==> config.mk <==
export PLATFORM = asap7
export DESIGN_NAME = vga_timing_gen
export DESIGN_NICKNAME = d
export VERILOG_FILES = /design/src/rtl/vga_pkg.sv /design/src/rtl/vga_sync_pipe.sv /design/src/rtl/vga_timing_gen.sv
export SDC_FILE = /design/constraint.sdc
export NUM_CORES = 1
export LEC_CHECK = 0
export BUFFER_PORTS_ARGS = -buffer_cell BUFx4_ASAP7_75t_R
export CELL_PAD_IN_SITES_DETAIL_PLACEMENT = 0
export CELL_PAD_IN_SITES_GLOBAL_PLACEMENT = 1
export CORE_UTILIZATION = 36
export CORNER = TC
export CTS_CLUSTER_SIZE = 30
export DETAILED_ROUTE_END_ITERATION = 10
export PLACE_DENSITY_LB_ADDON = 0.05
export SLEW_MARGIN = 20
export SYNTH_ARGS = -nofsm -noshare
export SYNTH_HDL_FRONTEND = slang
export SYNTH_HIERARCHICAL = 1
export SYNTH_MINIMUM_KEEP_SIZE = 0
export SYNTH_SLANG_ARGS = --single-unit
export TNS_END_PERCENT = 50
==> constraint.sdc <==
# times in ps, capacitances in fF
create_clock -name clk -period 410 [get_ports clk]
set_clock_uncertainty 15 [all_clocks]
set_input_delay 123 -clock clk [delete_from_list [all_inputs] [get_ports clk]]
set_output_delay 123 -clock clk [all_outputs]
set_load 1 [all_outputs]
==> src/rtl/vga_pkg.sv <==
// rtl/vga_pkg.sv - VGA timing mode descriptors and the default mode table
package vga_pkg;

  typedef struct packed {
    logic [31:0] pclk_khz;
    logic [15:0] h_visible;
    logic [15:0] h_sync_start;
    logic [15:0] h_sync_end;
    logic [15:0] h_total;
    logic [15:0] v_visible;
    logic [15:0] v_sync_start;
    logic [15:0] v_sync_end;
    logic [15:0] v_total;
    logic        h_sync_active_low;
    logic        v_sync_active_low;
  } vga_params_t;

  // Build a mode from the usual visible/front-porch/sync/back-porch figures.
  function automatic vga_params_t vga_make_mode(
    input int hv, input int hf, input int hs, input int hb,
    input int vv, input int vf, input int vs, input int vb,
    input bit hal, input bit val, input int khz
  );
    vga_params_t p;
    p.pclk_khz          = 32'(khz);
    p.h_visible         = 16'(hv);
    p.h_sync_start      = 16'(hv + hf);
    p.h_sync_end        = 16'(hv + hf + hs);
    p.h_total           = 16'(hv + hf + hs + hb);
    p.v_visible         = 16'(vv);
    p.v_sync_start      = 16'(vv + vf);
    p.v_sync_end        = 16'(vv + vf + vs);
    p.v_total           = 16'(vv + vf + vs + vb);
    p.h_sync_active_low = hal;
    p.v_sync_active_low = val;
    return p;
  endfunction

  localparam vga_params_t VGA_640x480_60 =
    vga_make_mode(640, 16, 96, 48, 480, 10, 2, 33, 1'b1, 1'b1, 25175);
  localparam vga_params_t VGA_800x600_60 =
    vga_make_mode(800, 40, 128, 88, 600, 1, 4, 23, 1'b0, 1'b0, 40000);

  typedef vga_params_t vga_mode_table_t [2];

  localparam vga_mode_table_t VGA_MODE_TABLE = '{VGA_640x480_60, VGA_800x600_60};

endpackage

==> src/rtl/vga_sync_pipe.sv <==
// rtl/vga_sync_pipe.sv - fixed-depth output delay line with per-bit reset value
module vga_sync_pipe #(
  parameter int           W       = 1,
  parameter int           DEPTH   = 1,
  parameter logic [W-1:0] RST_VAL = '0
) (
  input  logic         clk,
  input  logic         reset_n,
  input  logic [W-1:0] d,
  output logic [W-1:0] q
);

  if (DEPTH < 1 || DEPTH > 4) begin : g_bad_depth
    $error("vga_sync_pipe: DEPTH must be in 1..4");
  end

  logic [W-1:0] stage [DEPTH];

  always_ff @(posedge clk or negedge reset_n) begin
    if (!reset_n) begin
      for (int i = 0; i < DEPTH; i++) stage[i] <= RST_VAL;
    end else begin
      stage[0] <= d;
      for (int i = 1; i < DEPTH; i++) stage[i] <= stage[i-1];
    end
  end

  assign q = stage[DEPTH-1];

endmodule

==> src/rtl/vga_timing_gen.sv <==
// rtl/vga_timing_gen.sv - multi-mode VGA sync/DE generator with frame-aligned mode switching
module vga_timing_gen
  import vga_pkg::*;
#(
  parameter int          NUM_MODES         = 2,
  parameter vga_params_t MODES [NUM_MODES] = VGA_MODE_TABLE,
  parameter int          PIPE_STAGES       = 1,
  parameter int          CTR_W             = 11,
  localparam int         SEL_W             = (NUM_MODES > 1) ? $clog2(NUM_MODES) : 1
) (
  input  logic             clk,
  input  logic             reset_n,
  input  logic             pix_en,
  input  logic             run,
  input  logic [SEL_W-1:0] mode_sel,
  output logic             hsync,
  output logic             vsync,
  output logic             de,
  output logic [CTR_W-1:0] x,
  output logic [CTR_W-1:0] y,
  output logic             frame_start,
  output logic             line_start,
  output logic [SEL_W-1:0] mode_active,
  output logic             mode_pending
);

  localparam int CMP_W = CTR_W + 1;
  localparam int PW    = 5 + 2 * CTR_W + SEL_W + 1;

  for (genvar i = 0; i < NUM_MODES; i++) begin : g_mode_chk
    if (int'(MODES[i].h_total) > (1 << CTR_W) || int'(MODES[i].v_total) > (1 << CTR_W)) begin : g_too_big
      $error("vga_timing_gen: mode total exceeds counter range");
    end
  end

  logic [CTR_W-1:0] h, v;
  logic [SEL_W-1:0] act_q, pend_sel, next_act;
  logic             pend_q;

  logic [CMP_W-1:0] h_vis, h_ss, h_se, h_tot, v_vis, v_ss, v_se, v_tot;
  logic             h_al, v_al;

  always_comb begin
    h_vis = '0; h_ss = '0; h_se = '0; h_tot = '0;
    v_vis = '0; v_ss = '0; v_se = '0; v_tot = '0;
    h_al  = 1'b0; v_al = 1'b0;
    for (int i = 0; i < NUM_MODES; i++) begin
      if (act_q == SEL_W'(i)) begin
        h_vis = CMP_W'(MODES[i].h_visible);
        h_ss  = CMP_W'(MODES[i].h_sync_start);
        h_se  = CMP_W'(MODES[i].h_sync_end);
        h_tot = CMP_W'(MODES[i].h_total);
        v_vis = CMP_W'(MODES[i].v_visible);
        v_ss  = CMP_W'(MODES[i].v_sync_start);
        v_se  = CMP_W'(MODES[i].v_sync_end);
        v_tot = CMP_W'(MODES[i].v_total);
        h_al  = MODES[i].h_sync_active_low;
        v_al  = MODES[i].v_sync_active_low;
      end
    end
  end

  logic [CMP_W-1:0] hx, vx;
  logic             step, h_last, v_last, adopt, sel_valid;

  assign hx        = {1'b0, h};
  assign vx        = {1'b0, v};
  assign step      = run && pix_en;
  assign h_last    = (hx == h_tot - CMP_W'(1));
  assign v_last    = (vx == v_tot - CMP_W'(1));
  // Switch only on the frame wrap so a mode never produces a torn frame; idle switches at once.
  assign adopt     = pend_q && (!run || (step && h_last && v_last));
  assign sel_valid = int'(mode_sel) < NUM_MODES;
  assign next_act  = adopt ? pend_sel : act_q;

  always_ff @(posedge clk or negedge reset_n) begin
    if (!reset_n) begin
      h        <= '0;
      v        <= '0;
      act_q    <= '0;
      pend_q   <= 1'b0;
      pend_sel <= '0;
    end else begin
      if (!run) begin
        h <= '0;
        v <= '0;
      end else if (pix_en) begin
        if (h_last) begin
          h <= '0;
          v <= v_last ? '0 : v + CTR_W'(1);
        end else begin
          h <= h + CTR_W'(1);
        end
      end
      act_q <= next_act;
      if (sel_valid) begin
        pend_sel <= mode_sel;
        pend_q   <= (mode_sel != next_act);
      end else if (adopt) begin
        pend_q <= 1'b0;
      end
    end
  end

  logic             raw_hs, raw_vs, raw_de, raw_ls, raw_fs;
  logic [CTR_W-1:0] raw_x, raw_y;

  assign raw_hs = (run && hx >= h_ss && hx < h_se) ? ~h_al : h_al;
  assign raw_vs = (run && vx >= v_ss && vx < v_se) ? ~v_al : v_al;
  assign raw_de = run && (hx < h_vis) && (vx < v_vis);
  assign raw_x  = raw_de ? h : '0;
  assign raw_y  = raw_de ? v : '0;
  assign raw_ls = step && (h == '0);
  assign raw_fs = raw_ls && (v == '0);

  localparam logic [PW-1:0] RST_VAL = {MODES[0].h_sync_active_low,
                                       MODES[0].v_sync_active_low, {(PW-2){1'b0}}};

  logic [PW-1:0] pipe_q;

  vga_sync_pipe #(
    .W       (PW),
    .DEPTH   (PIPE_STAGES),
    .RST_VAL (RST_VAL)
  ) u_pipe (
    .clk     (clk),
    .reset_n (reset_n),
    .d       ({raw_hs, raw_vs, raw_de, raw_ls, raw_fs, raw_x, raw_y, act_q, pend_q}),
    .q       (pipe_q)
  );

  assign {hsync, vsync, de, line_start, frame_start, x, y, mode_active, mode_pending} = pipe_q;

endmodule

==> results_dict.tcl, run 1 <==
set metrics [dict create \
    outcome "completed" \
    synth.ff_latch_count 54 \
    num_vias 2590 \
    critPathLaunch "act_q" \
    initial_utilization_pct 37.08 \
    cp_cell_sequence "INVx2, OR4x1, AOI21x1, AND3x1, OR3x1, BUFx3, NOR2x1" \
    cts.clk_slew.worst_paths_ps 29 \
    drt_iter0_drc 53 \
    dieWidth_um 12.80 \
    dpl_cell_area_um2 49.47 \
    synth.yosys.seq_area_share_pct 48.78 \
    power.density_nw_per_um2 5876 \
    antenna_left 0 \
    min_path_type "reg -> reg" \
    whs_path_depth 1 \
    grt_remaining_overflow 0 \
    synth_top_area_share_pct 48.78 \
    num_rows 39 \
    syn_avg_cell_area_um2 0.1483 \
    rrSetupSlack_ps 48 \
    netlist_top_cells_count "DFFASRHQNx1, INVx3, NOR2x1" \
    stdcell_area_um2 50.43 \
    cts_buffer_depth 2 \
    slowest_stage "DFFASRHQNx1" \
    ctsHtreeMaxLevel 2 \
    die_h_um 12.80 \
    synth_top_area_cell "DFFASRHQNx1" \
    fin_crit_ps 361.8 \
    first_pass_iters 3 \
    gp_congestion 0.5409 \
    nNetsFinal 374 \
    drc_errors 0 \
    grt_pass1_vias 2468 \
    dr_wl_m4_um 48 \
    place_inst 440 \
    critical_path.max_fanout 21 \
    worstPathArrival_ps 400 \
    grt_setup_unrepaired "no" \
    synth_warnings 33 \
    synthCells 283 \
    slew_viol_final 0 \
    wl_per_cell_um 1.645 \
    crit_path_start_kind "register" \
    viasPerCell 5.781 \
    hold_viol 0 \
    synthTopCellsByArea "DFFASRHQNx1, NOR2x1, INVx3, AO21x1, OR3x1" \
    wl_m2_um 312 \
    vdd_drop_max_mv 2.621 \
    syn_area_um2 41.96 \
    ys_types 38 \
    dieArea_um2 163.7 \
    relSlewSlack_pct 63.03 \
    cts_tree "built" \
    final_cells 448 \
    power.leakage_nw 38.22 \
    preCtsSetupSlack_ps 24.94 \
    synth_ff_type "DFFASRHQNx1" \
    gr-usage-all-layers_pct 5.802 \
    setup_ws_ps 48.21 \
    cts_resized 0 \
    cts_made_buffers 5 \
    synth-async-reset-ratio_pct 100.0 \
    cts.sinks 54 \
    cts_setup_buffers 0 \
    yosysMostFrequentCell "DFFASRHQNx1" \
    crit_path_end_kind "register" \
    grt_max_degree 36 \
    drt-total-wl_um 737 \
    rr_endpoint "u_pipe/q[20]" \
    insertion_delay_ps 60 \
    path_class "reg -> reg" \
    n_antenna_cell 0 \
    setup_viol 0 \
    tns_ps 0 \
    max_stage_delay_ps 110 \
    portBuffers 33 \
    area_delta_synth_final_pct 20.19 \
    maxCapViolations 0 \
    cts-root-buf "BUFx4" \
    boundaryPins 34 \
    hpwl_um 539.6 \
    postCtsHoldBufs 0 \
    power_mw 0.2963 \
    reg2regPathDepth 7 \
    drive_above_1_share_pct 34.59 \
    hold_path_startpoint "pend_sel" \
    timing.final.crit_share_pct 88.24 \
    worstHoldEndpoint "act_q" \
    timing.fmax_ghz 2.764 \
    tightest_slew_ps 118.3 \
    m3_length_um 354 \
    r2r-start "act_q" \
    required_ps 448 \
    fillers 612 \
    core_region_area_um2 113.2 \
    grt_pass1_wl_um 1204 \
]
==> cell families (layout without fill, tap and decap cells) <==
group	count (synthesis)	after routing	share of synthesized area, %
AND/OR/NAND/NOR	104	104	23.52
buffers and inverters	69	103	11.29
flip-flops	54	54	48.78
AO/OA/AOI/OAI	44	44	12.61
XOR/XNOR	9	9	3.475
other	3	56	0.3127
==> critical path: cells and delay by family (launching register included) <==
kind / cells / cell delay [ps]
buffers and inverters: 2 / 88
AOI/OAI and AO/OA: 1 / 22
DFF: 1 / 110
and+or+nand+nor: 4 / 112
==> stage by stage <==
step,hold WS [ps],utilization [%]
4_1_cts,42.93,44.57
5_1_grt,44.50,44.57
3_5_place_dp,43.60,43.72
2_1_floorplan,41.68,-
3_3_place_gp,43.33,43.72
6_report,41.21,44.57
==> report_power, final <==
group | switching [mW] | internal [mW]
Sequential | 0.0164 | 0.115
Clock | 0.0475 | 0.0429
Combinational | 0.0371 | 0.0377
Total | 0.101 | 0.195
==> cell usage in the layout, fill, tap and decap left out, types with 2 or more instances in the layout <==
cell type     n
OR4x1         9
TIELOx1       2
NAND3x1       2
NOR3x1        2
AOI21x1       3
BUFx3        14
BUFx4        38
OR3x1        13
OAI21x1       8
XNOR2x2       5
XOR2x2        3
DFFASRHQNx1  54
AO21x1       13
OA31x2        3
OA21x2        6
INVx3        29
NOR2x1       27
OR2x2        10
AND2x2        8
AO32x1        4
AND2x4        2
AND4x1        5
OR5x1         2
AND5x1        3
NAND2x1       9
TIEHIx1      54
OA211x2       2
AND3x1       11
INVx1        17
==> worst max-delay path by stage <==
stage	to	slack (ps)	cells past startpoint
final	u_pipe/q[20]	48	7
after global placement	v[10]	26	8
after detailed placement	v[10]	25	8
after global routing	u_pipe/q[20]	35	7
after floorplan	v[8]	58	6
after CTS	u_pipe/q[20]	49	7
==> registers in the layout, summed over array words and instances, names as in the netlist <==
name / flops
u_pipe/q: 29
h: 11
v: 11
act_q: 1
pend_q: 1
pend_sel: 1
==> metal layers <==
metal / GRT usage [%] / vias to the layer above / part of all wire (%)
M1: - / 1025 / -
M2: 13.63 / 1455 / 42
M3: 11.13 / 87 / 48
M4: 1.919 / 23 / 6.5
M5: 1.906 / 0 / 2.7
M6: 0 / 0 / 0
M7: 0 / - / 0
==> final cells by class <==
cell class,count,area [um2],share of cell area [%]
flip-flops and latches,54,20.47,40.59
multi-input cells,157,16.62,32.96
well taps,78,2.274,4.510
inverters,47,2.916,5.782
tie cells,56,2.449,4.857
repair buffers,48,4.739,9.396
clock buffers,8,0.9623,1.908
Power figures use the tool's default switching activity.
==> inputs of run 2 (changes only) <==
--- a/config.mk
+++ b/config.mk
@@ -6,7 +6,7 @@
 export NUM_CORES = 1
 export LEC_CHECK = 0
 export BUFFER_PORTS_ARGS = -buffer_cell BUFx4_ASAP7_75t_R
-export CELL_PAD_IN_SITES_DETAIL_PLACEMENT = 0
+export CELL_PAD_IN_SITES_DETAIL_PLACEMENT = 1
 export CELL_PAD_IN_SITES_GLOBAL_PLACEMENT = 1
 export CORE_UTILIZATION = 36
 export CORNER = TC
@@ -16,7 +16,5 @@
 export SLEW_MARGIN = 20
 export SYNTH_ARGS = -nofsm -noshare
 export SYNTH_HDL_FRONTEND = slang
-export SYNTH_HIERARCHICAL = 1
-export SYNTH_MINIMUM_KEEP_SIZE = 0
 export SYNTH_SLANG_ARGS = --single-unit
 export TNS_END_PERCENT = 50
==> results_dict.tcl, run 2 <==
set metrics [dict create \
    synthTopCellsByArea "DFFASRHQNx1, NOR2x1, INVx1, OR3x1, AND3x1" \
    synth.ff_latch_count 52 \
    boundaryPins 34 \
    setup_viol 0 \
    fin_crit_ps 347.8 \
    timing.fmax_ghz 2.875 \
    grt_max_degree 53 \
    crit_path_start_kind "register" \
    cts.sinks 52 \
    power.density_nw_per_um2 5335 \
    drt_iter0_drc 44 \
    cts_setup_buffers 0 \
    synth-async-reset-ratio_pct 100.0 \
    hpwl_um 549.4 \
    syn_area_um2 40.05 \
    required_ps 444 \
    drc_errors 0 \
    path_class "reg -> reg" \
    stdcell_area_um2 47.55 \
    worstPathArrival_ps 382 \
    cts_tree "built" \
    drt-total-wl_um 730 \
    nNetsFinal 363 \
    cts.clk_slew.worst_paths_ps 48 \
    postCtsHoldBufs 0 \
    relSlewSlack_pct 59.66 \
    cts_buffer_depth 2 \
    final_cell_mix "DFFASRHQNx1, TIEHIx1, INVx1" \
    gr-usage-all-layers_pct 5.895 \
    grt_remaining_overflow 0 \
    synth_top_area_share_pct 49.22 \
    cts-root-buf "BUFx2" \
    cts_made_buffers 5 \
    viasPerCell 5.839 \
    seq_area_um2 19.71 \
    tns_ps 0 \
    ctsHtreeMaxLevel 2 \
    antenna_left 0 \
    first_pass_iters 3 \
    multi_input_area_um2 16.26 \
    dpl_cell_area_um2 46.82 \
    area_delta_synth_final_pct 18.71 \
    dieWidth_um 12.55 \
    power_mw 0.2536 \
    drive_above_1_share_pct 27.30 \
    gp_congestion 0.5191 \
    initial_utilization_pct 37.26 \
    power.leakage_nw 35.19 \
    hold_ws_ps 39.74 \
    core_region_area_um2 107.5 \
    ys_types 35 \
    largest_register_ffs 27 \
    grt_setup_unrepaired "no" \
    fillers 702 \
    dieArea_um2 157.4 \
    die_h_um 12.55 \
    maxCapViolations 0 \
    min_path_type "reg -> reg" \
    yosysMostFrequentCell "DFFASRHQNx1" \
    slew_viol_final 0 \
    synthCells 279 \
    tightest_slew_ps 129.1 \
    synth_warnings 1 \
    vdd_drop_max_mv 2.027 \
    synth_ff_type "DFFASRHQNx1" \
    grt_pass1_vias 2426 \
    critical_path.max_fanout 15 \
    num_vias 2540 \
    timing.final.crit_share_pct 84.84 \
    synth_top_area_cell "DFFASRHQNx1" \
    netlist_top_cells_count "DFFASRHQNx1, INVx1, NOR2x1" \
    wl_per_cell_um 1.678 \
    syn_avg_cell_area_um2 0.1436 \
    num_rows 38 \
    hold_viol 0 \
    n_antenna_cell 0 \
    insertion_delay_ps 60 \
    portBuffers 31 \
    outcome "completed" \
    crit_path_end_kind "register" \
    cts_resized 0 \
    utilization_pct 44.23 \
    synth.yosys.seq_area_share_pct 49.22 \
    grt_pass1_wl_um 1208 \
]
==> run 2: final cells by class <==
class	count	area share, %
tie	54	4.968
clock inverter	2	0.3373
inverter	41	3.833
tap	76	4.661
sequential	52	41.46
clock buffer	6	1.196
timing repair buffer	45	9.353
multi-input combinational	159	34.19
==> run 2: cells by family after synthesis <==
logic type	Yosys count	share of synthesized area (%)
AO/OA/AOI/OAI	37	10.78
buffers and inverters	66	9.975
XOR/XNOR	12	4.878
AND/OR/NAND/NOR	110	24.94
other	2	0.2184
flip-flops	52	49.22
==> run 2: final timing paths <==
kind / start / to / slack [ps] / depth (start not counted)
worst max register to register: act_q / v[3] / 62 / 6
min in group asynchronous: reset_n / v[4] / 64 / 1
worst min-delay path: pend_q / u_pipe.q[0] / 40 / 1
worst min register to register: pend_q / u_pipe.q[0] / 40 / 1
max in group asynchronous: reset_n / u_pipe.q[28] / 246 / 1
worst max-delay path: act_q / v[3] / 62 / 6
==> run 2: stage by stage <==
step | setup slack [ps] | cells
after detailed placement | 49.62 | 427
final | 62.17 | 435
after global routing | 48.38 | 435
after floorplan | 88.98 | 331
after CTS | 61.30 | 435
after global placement | 52.38 | 427
==> run 2: report_power, final <==
group,internal [mW],switching [mW]
Combinational,0.0303,0.0322
Sequential,0.107,0.0103
Clock,0.0250,0.0488
==> run 2: worst max-delay path: stages (launching register included) <==
cell and delay [ps]:
DFFASRHQNx1 112, AND2x2 41, AOI22x1 13, OA31x2 48, OR3x1 46, XOR2x2 38
AND2x2 19
==> run 2: layer usage <==
layer / GRT usage (%) / wire [um] / vias up
M7: 0 / 0 / -
M6: 0 / 0 / 0
M5: 1.586 / 16 / 0
M4: 1.487 / 30 / 18
M3: 11.26 / 339 / 78
M2: 14.54 / 343 / 1456
M1: - / - / 988
==> inputs of run 3 (changes only) <==
--- a/config.mk
+++ b/config.mk
@@ -5,6 +5,7 @@
 export SDC_FILE = /design/constraint.sdc
 export NUM_CORES = 1
 export LEC_CHECK = 0
+export ABC_AREA = 1
 export BUFFER_PORTS_ARGS = -buffer_cell BUFx4_ASAP7_75t_R
 export CELL_PAD_IN_SITES_DETAIL_PLACEMENT = 1
 export CELL_PAD_IN_SITES_GLOBAL_PLACEMENT = 1
==> constraint.sdc (replaced) <==
# times in ps, capacitances in fF
create_clock -name clk -period 290 [get_ports clk]
set_clock_uncertainty 15 [all_clocks]
set_input_delay 87 -clock clk [delete_from_list [all_inputs] [get_ports clk]]
set_output_delay 87 -clock clk [all_outputs]
set_load 1 [all_outputs]
==> results_dict.tcl, run 3 <==
set metrics [dict create \
    preCtsSetupSlack_ps -28.27 \
    synth-async-reset-ratio_pct 100.0 \
    hold_viol 0 \
    insertion_delay_ps 60 \
    initial_utilization_pct 37.44 \
    synth_warnings 1 \
    critical_path.max_fanout 7 \
    area_delta_synth_final_pct 38.32 \
    ys_types 32 \
    crit_path_end_kind "register" \
    synthCells 309 \
    final_cell_mix "BUFx3, INVx1, DFFASRHQNx1, TIEHIx1, BUFx4" \
    outcome "finished, violations left" \
    timing.fmax_ghz 3.106 \
    setup_viol 40 \
    fin_crit_ps 321.9 \
    cts.sinks 52 \
    vdd_drop_max_mv 3.215 \
    viasPerCell 5.632 \
    rr_endpoint "pend_q" \
    failed_checks "negative setup slack" \
    num_rows 39 \
    core_region_area_um2 113.7 \
    setup.worst_path.end "pend_q" \
    synth.yosys.seq_area_share_pct 46.30 \
    switching_share_pct 35.81 \
    timing.final.crit_share_pct 111.0 \
    synthTopCellsByArea "DFFASRHQNx1, AND2x2, INVx1, NAND2x1, NOR2x1" \
    worstPathArrival_ps 350 \
    final_cells 554 \
    synth_fa_ha_area_share_pct 0 \
    synth_top_area_cell "DFFASRHQNx1" \
    power.density_nw_per_um2 7871 \
    grt_pass1_wl_um 1503 \
    tightest_slew_ps 110.9 \
    synth_comb_area_leader "simple AND/OR/NAND/NOR gates" \
    power_mw 0.4635 \
    p_seq_share_pct 35.2 \
    drt-total-wl_um 933 \
    antenna_left 0 \
    wl_per_cell_um 1.684 \
    drc_errors 0 \
    synth.ff_latch_count 52 \
    cts_made_buffers 5 \
    num_vias 3120 \
    drive_above_1_share_pct 41.60 \
    n_antenna_cell 0 \
    grt_remaining_overflow 0 \
    synthSimpleGateAreaFrac_pct 29.11 \
    portBuffers 31 \
    critPathLaunch "act_q" \
    nNetsFinal 480 \
    grt_pass1_vias 2998 \
    postCtsHoldBufs 0 \
    drt_iter0_drc 67 \
    grt_setup_unrepaired "yes" \
    ctsHtreeMaxLevel 2 \
    syn_area_um2 42.57 \
    slew_viol_final 0 \
    gp_congestion 0.5584 \
    synth_ff_type "DFFASRHQNx1" \
    hpwl_um 736.6 \
    hold_ws_ps 16.30 \
    final_common_cell "BUFx3" \
    tns_ps -630.0 \
    synth_xor_area_share_pct 3.014 \
    cts-root-buf "BUFx4" \
    dieWidth_um 12.87 \
    maxCapViolations 0 \
    min_path_type "in -> reg" \
    stdcell_area_um2 58.89 \
    gr-usage-all-layers_pct 7.257 \
    rrSetupSlack_ps -32 \
    cts_tree "built" \
    cts_buffer_depth 2 \
    yosysMostFrequentCell "INVx1" \
    place_inst 532 \
    setup_ws_ps -31.94 \
    die_h_um 12.87 \
    p_comb_share_pct 38.9 \
    boundaryPins 34 \
    first_pass_iters 4 \
    required_ps 319 \
    largest_register_ffs 27 \
    power.leakage_nw 51.75 \
    syn_avg_cell_area_um2 0.1378 \
    dieArea_um2 165.7 \
    p_int_mw 0.2975 \
    reg2regPathDepth 9 \
    netlist_top_cells_count "INVx1, DFFASRHQNx1, AND2x2" \
    synth_compound_area_share_pct 12.88 \
    relSlewSlack_pct 65.33 \
    path_class "reg -> reg" \
    utilization_pct 51.78 \
    p_clk_share_pct 25.8 \
    dpl_cell_area_um2 56.12 \
    synth_top_area_share_pct 46.30 \
    grt_max_degree 40 \
    crit_path_start_kind "register" \
    cts.clk_slew.worst_paths_ps 31 \
    hold_path_startpoint "mode_sel" \
    r2r-start "act_q" \
    p_sw_mw 0.1660 \
]
==> run 3: layer usage <==
| metal | global-route usage, % | wire length [um] | vias up |
|---|---|---|---|
| M1 | - | - | 1239 |
| M7 | 0 | 0 | - |
| M4 | 1.547 | 40 | 26 |
| M3 | 14.88 | 464 | 88 |
| M6 | 0 | 0 | 0 |
| M5 | 1.846 | 21 | 0 |
| M2 | 17.08 | 407 | 1767 |
==> run 3: worst min path at each step <==
stage | end | slack [ps] | cells after the start
finish | pend_sel | 16 | 1
global route | pend_sel | 12 | 1
CTS | pend_sel | 15 | 1
detailed placement | u_pipe.q[0] | 51 | 1
global placement | u_pipe.q[0] | 50 | 1
floorplan | u_pipe.q[27] | 45 | 0
==> run 3: power by group through the flow <==
stage	registers [mW]	logic (mW)	clock network, mW
after floorplan	0.169	0.104	0
after global placement	0.168	0.161	0
after detailed placement	0.168	0.162	0
after CTS	0.163	0.179	0.123
after global routing	0.164	0.190	0.129
final	0.163	0.181	0.120
==> run 3: area by class of cell <==
class | instances | area (um2)
fillers | 834 | 54.84
flip-flops and latches | 52 | 19.71
multi-input cells | 185 | 19.41
repair buffers | 115 | 11.30
inverters | 62 | 2.960
tie cells | 54 | 2.362
well taps | 78 | 2.274
clock buffers | 6 | 0.7144
clock inverters | 2 | 0.1604
==> run 3: worst max-delay path: stages (launching register included) <==
cell,delay (ps)
DFFASRHQNx1,87
BUFx6f,34
XOR2x2,30
NOR2x1,15
NAND3x1,12
OAI21x1,38
INVx2,24
OAI21x1,22
AOI21x1,14
NOR2x1,13
==> run 3: kinds of logic (layout without fill, tap and decap cells) <==
group                     after synthesis  in the layout
AOI/OAI and AO/OA                      51             51
DFF                                    52             52
and+or+nand+nor                       126            126
other                                   2             54
xor gates and xnor gates                8              8
buffers and inverters                  70            185
==> run 3: repair_timing <==
| action | in CTS | in global routing |
|---|---|---|
| cloned | 2 | 0 |
| endpoints found under the setup margin | 37 | 42 |
| gates resized for setup | 11 | 5 |
| setup buffers | 8 | 5 |
| pin swaps | 9 | 7 |
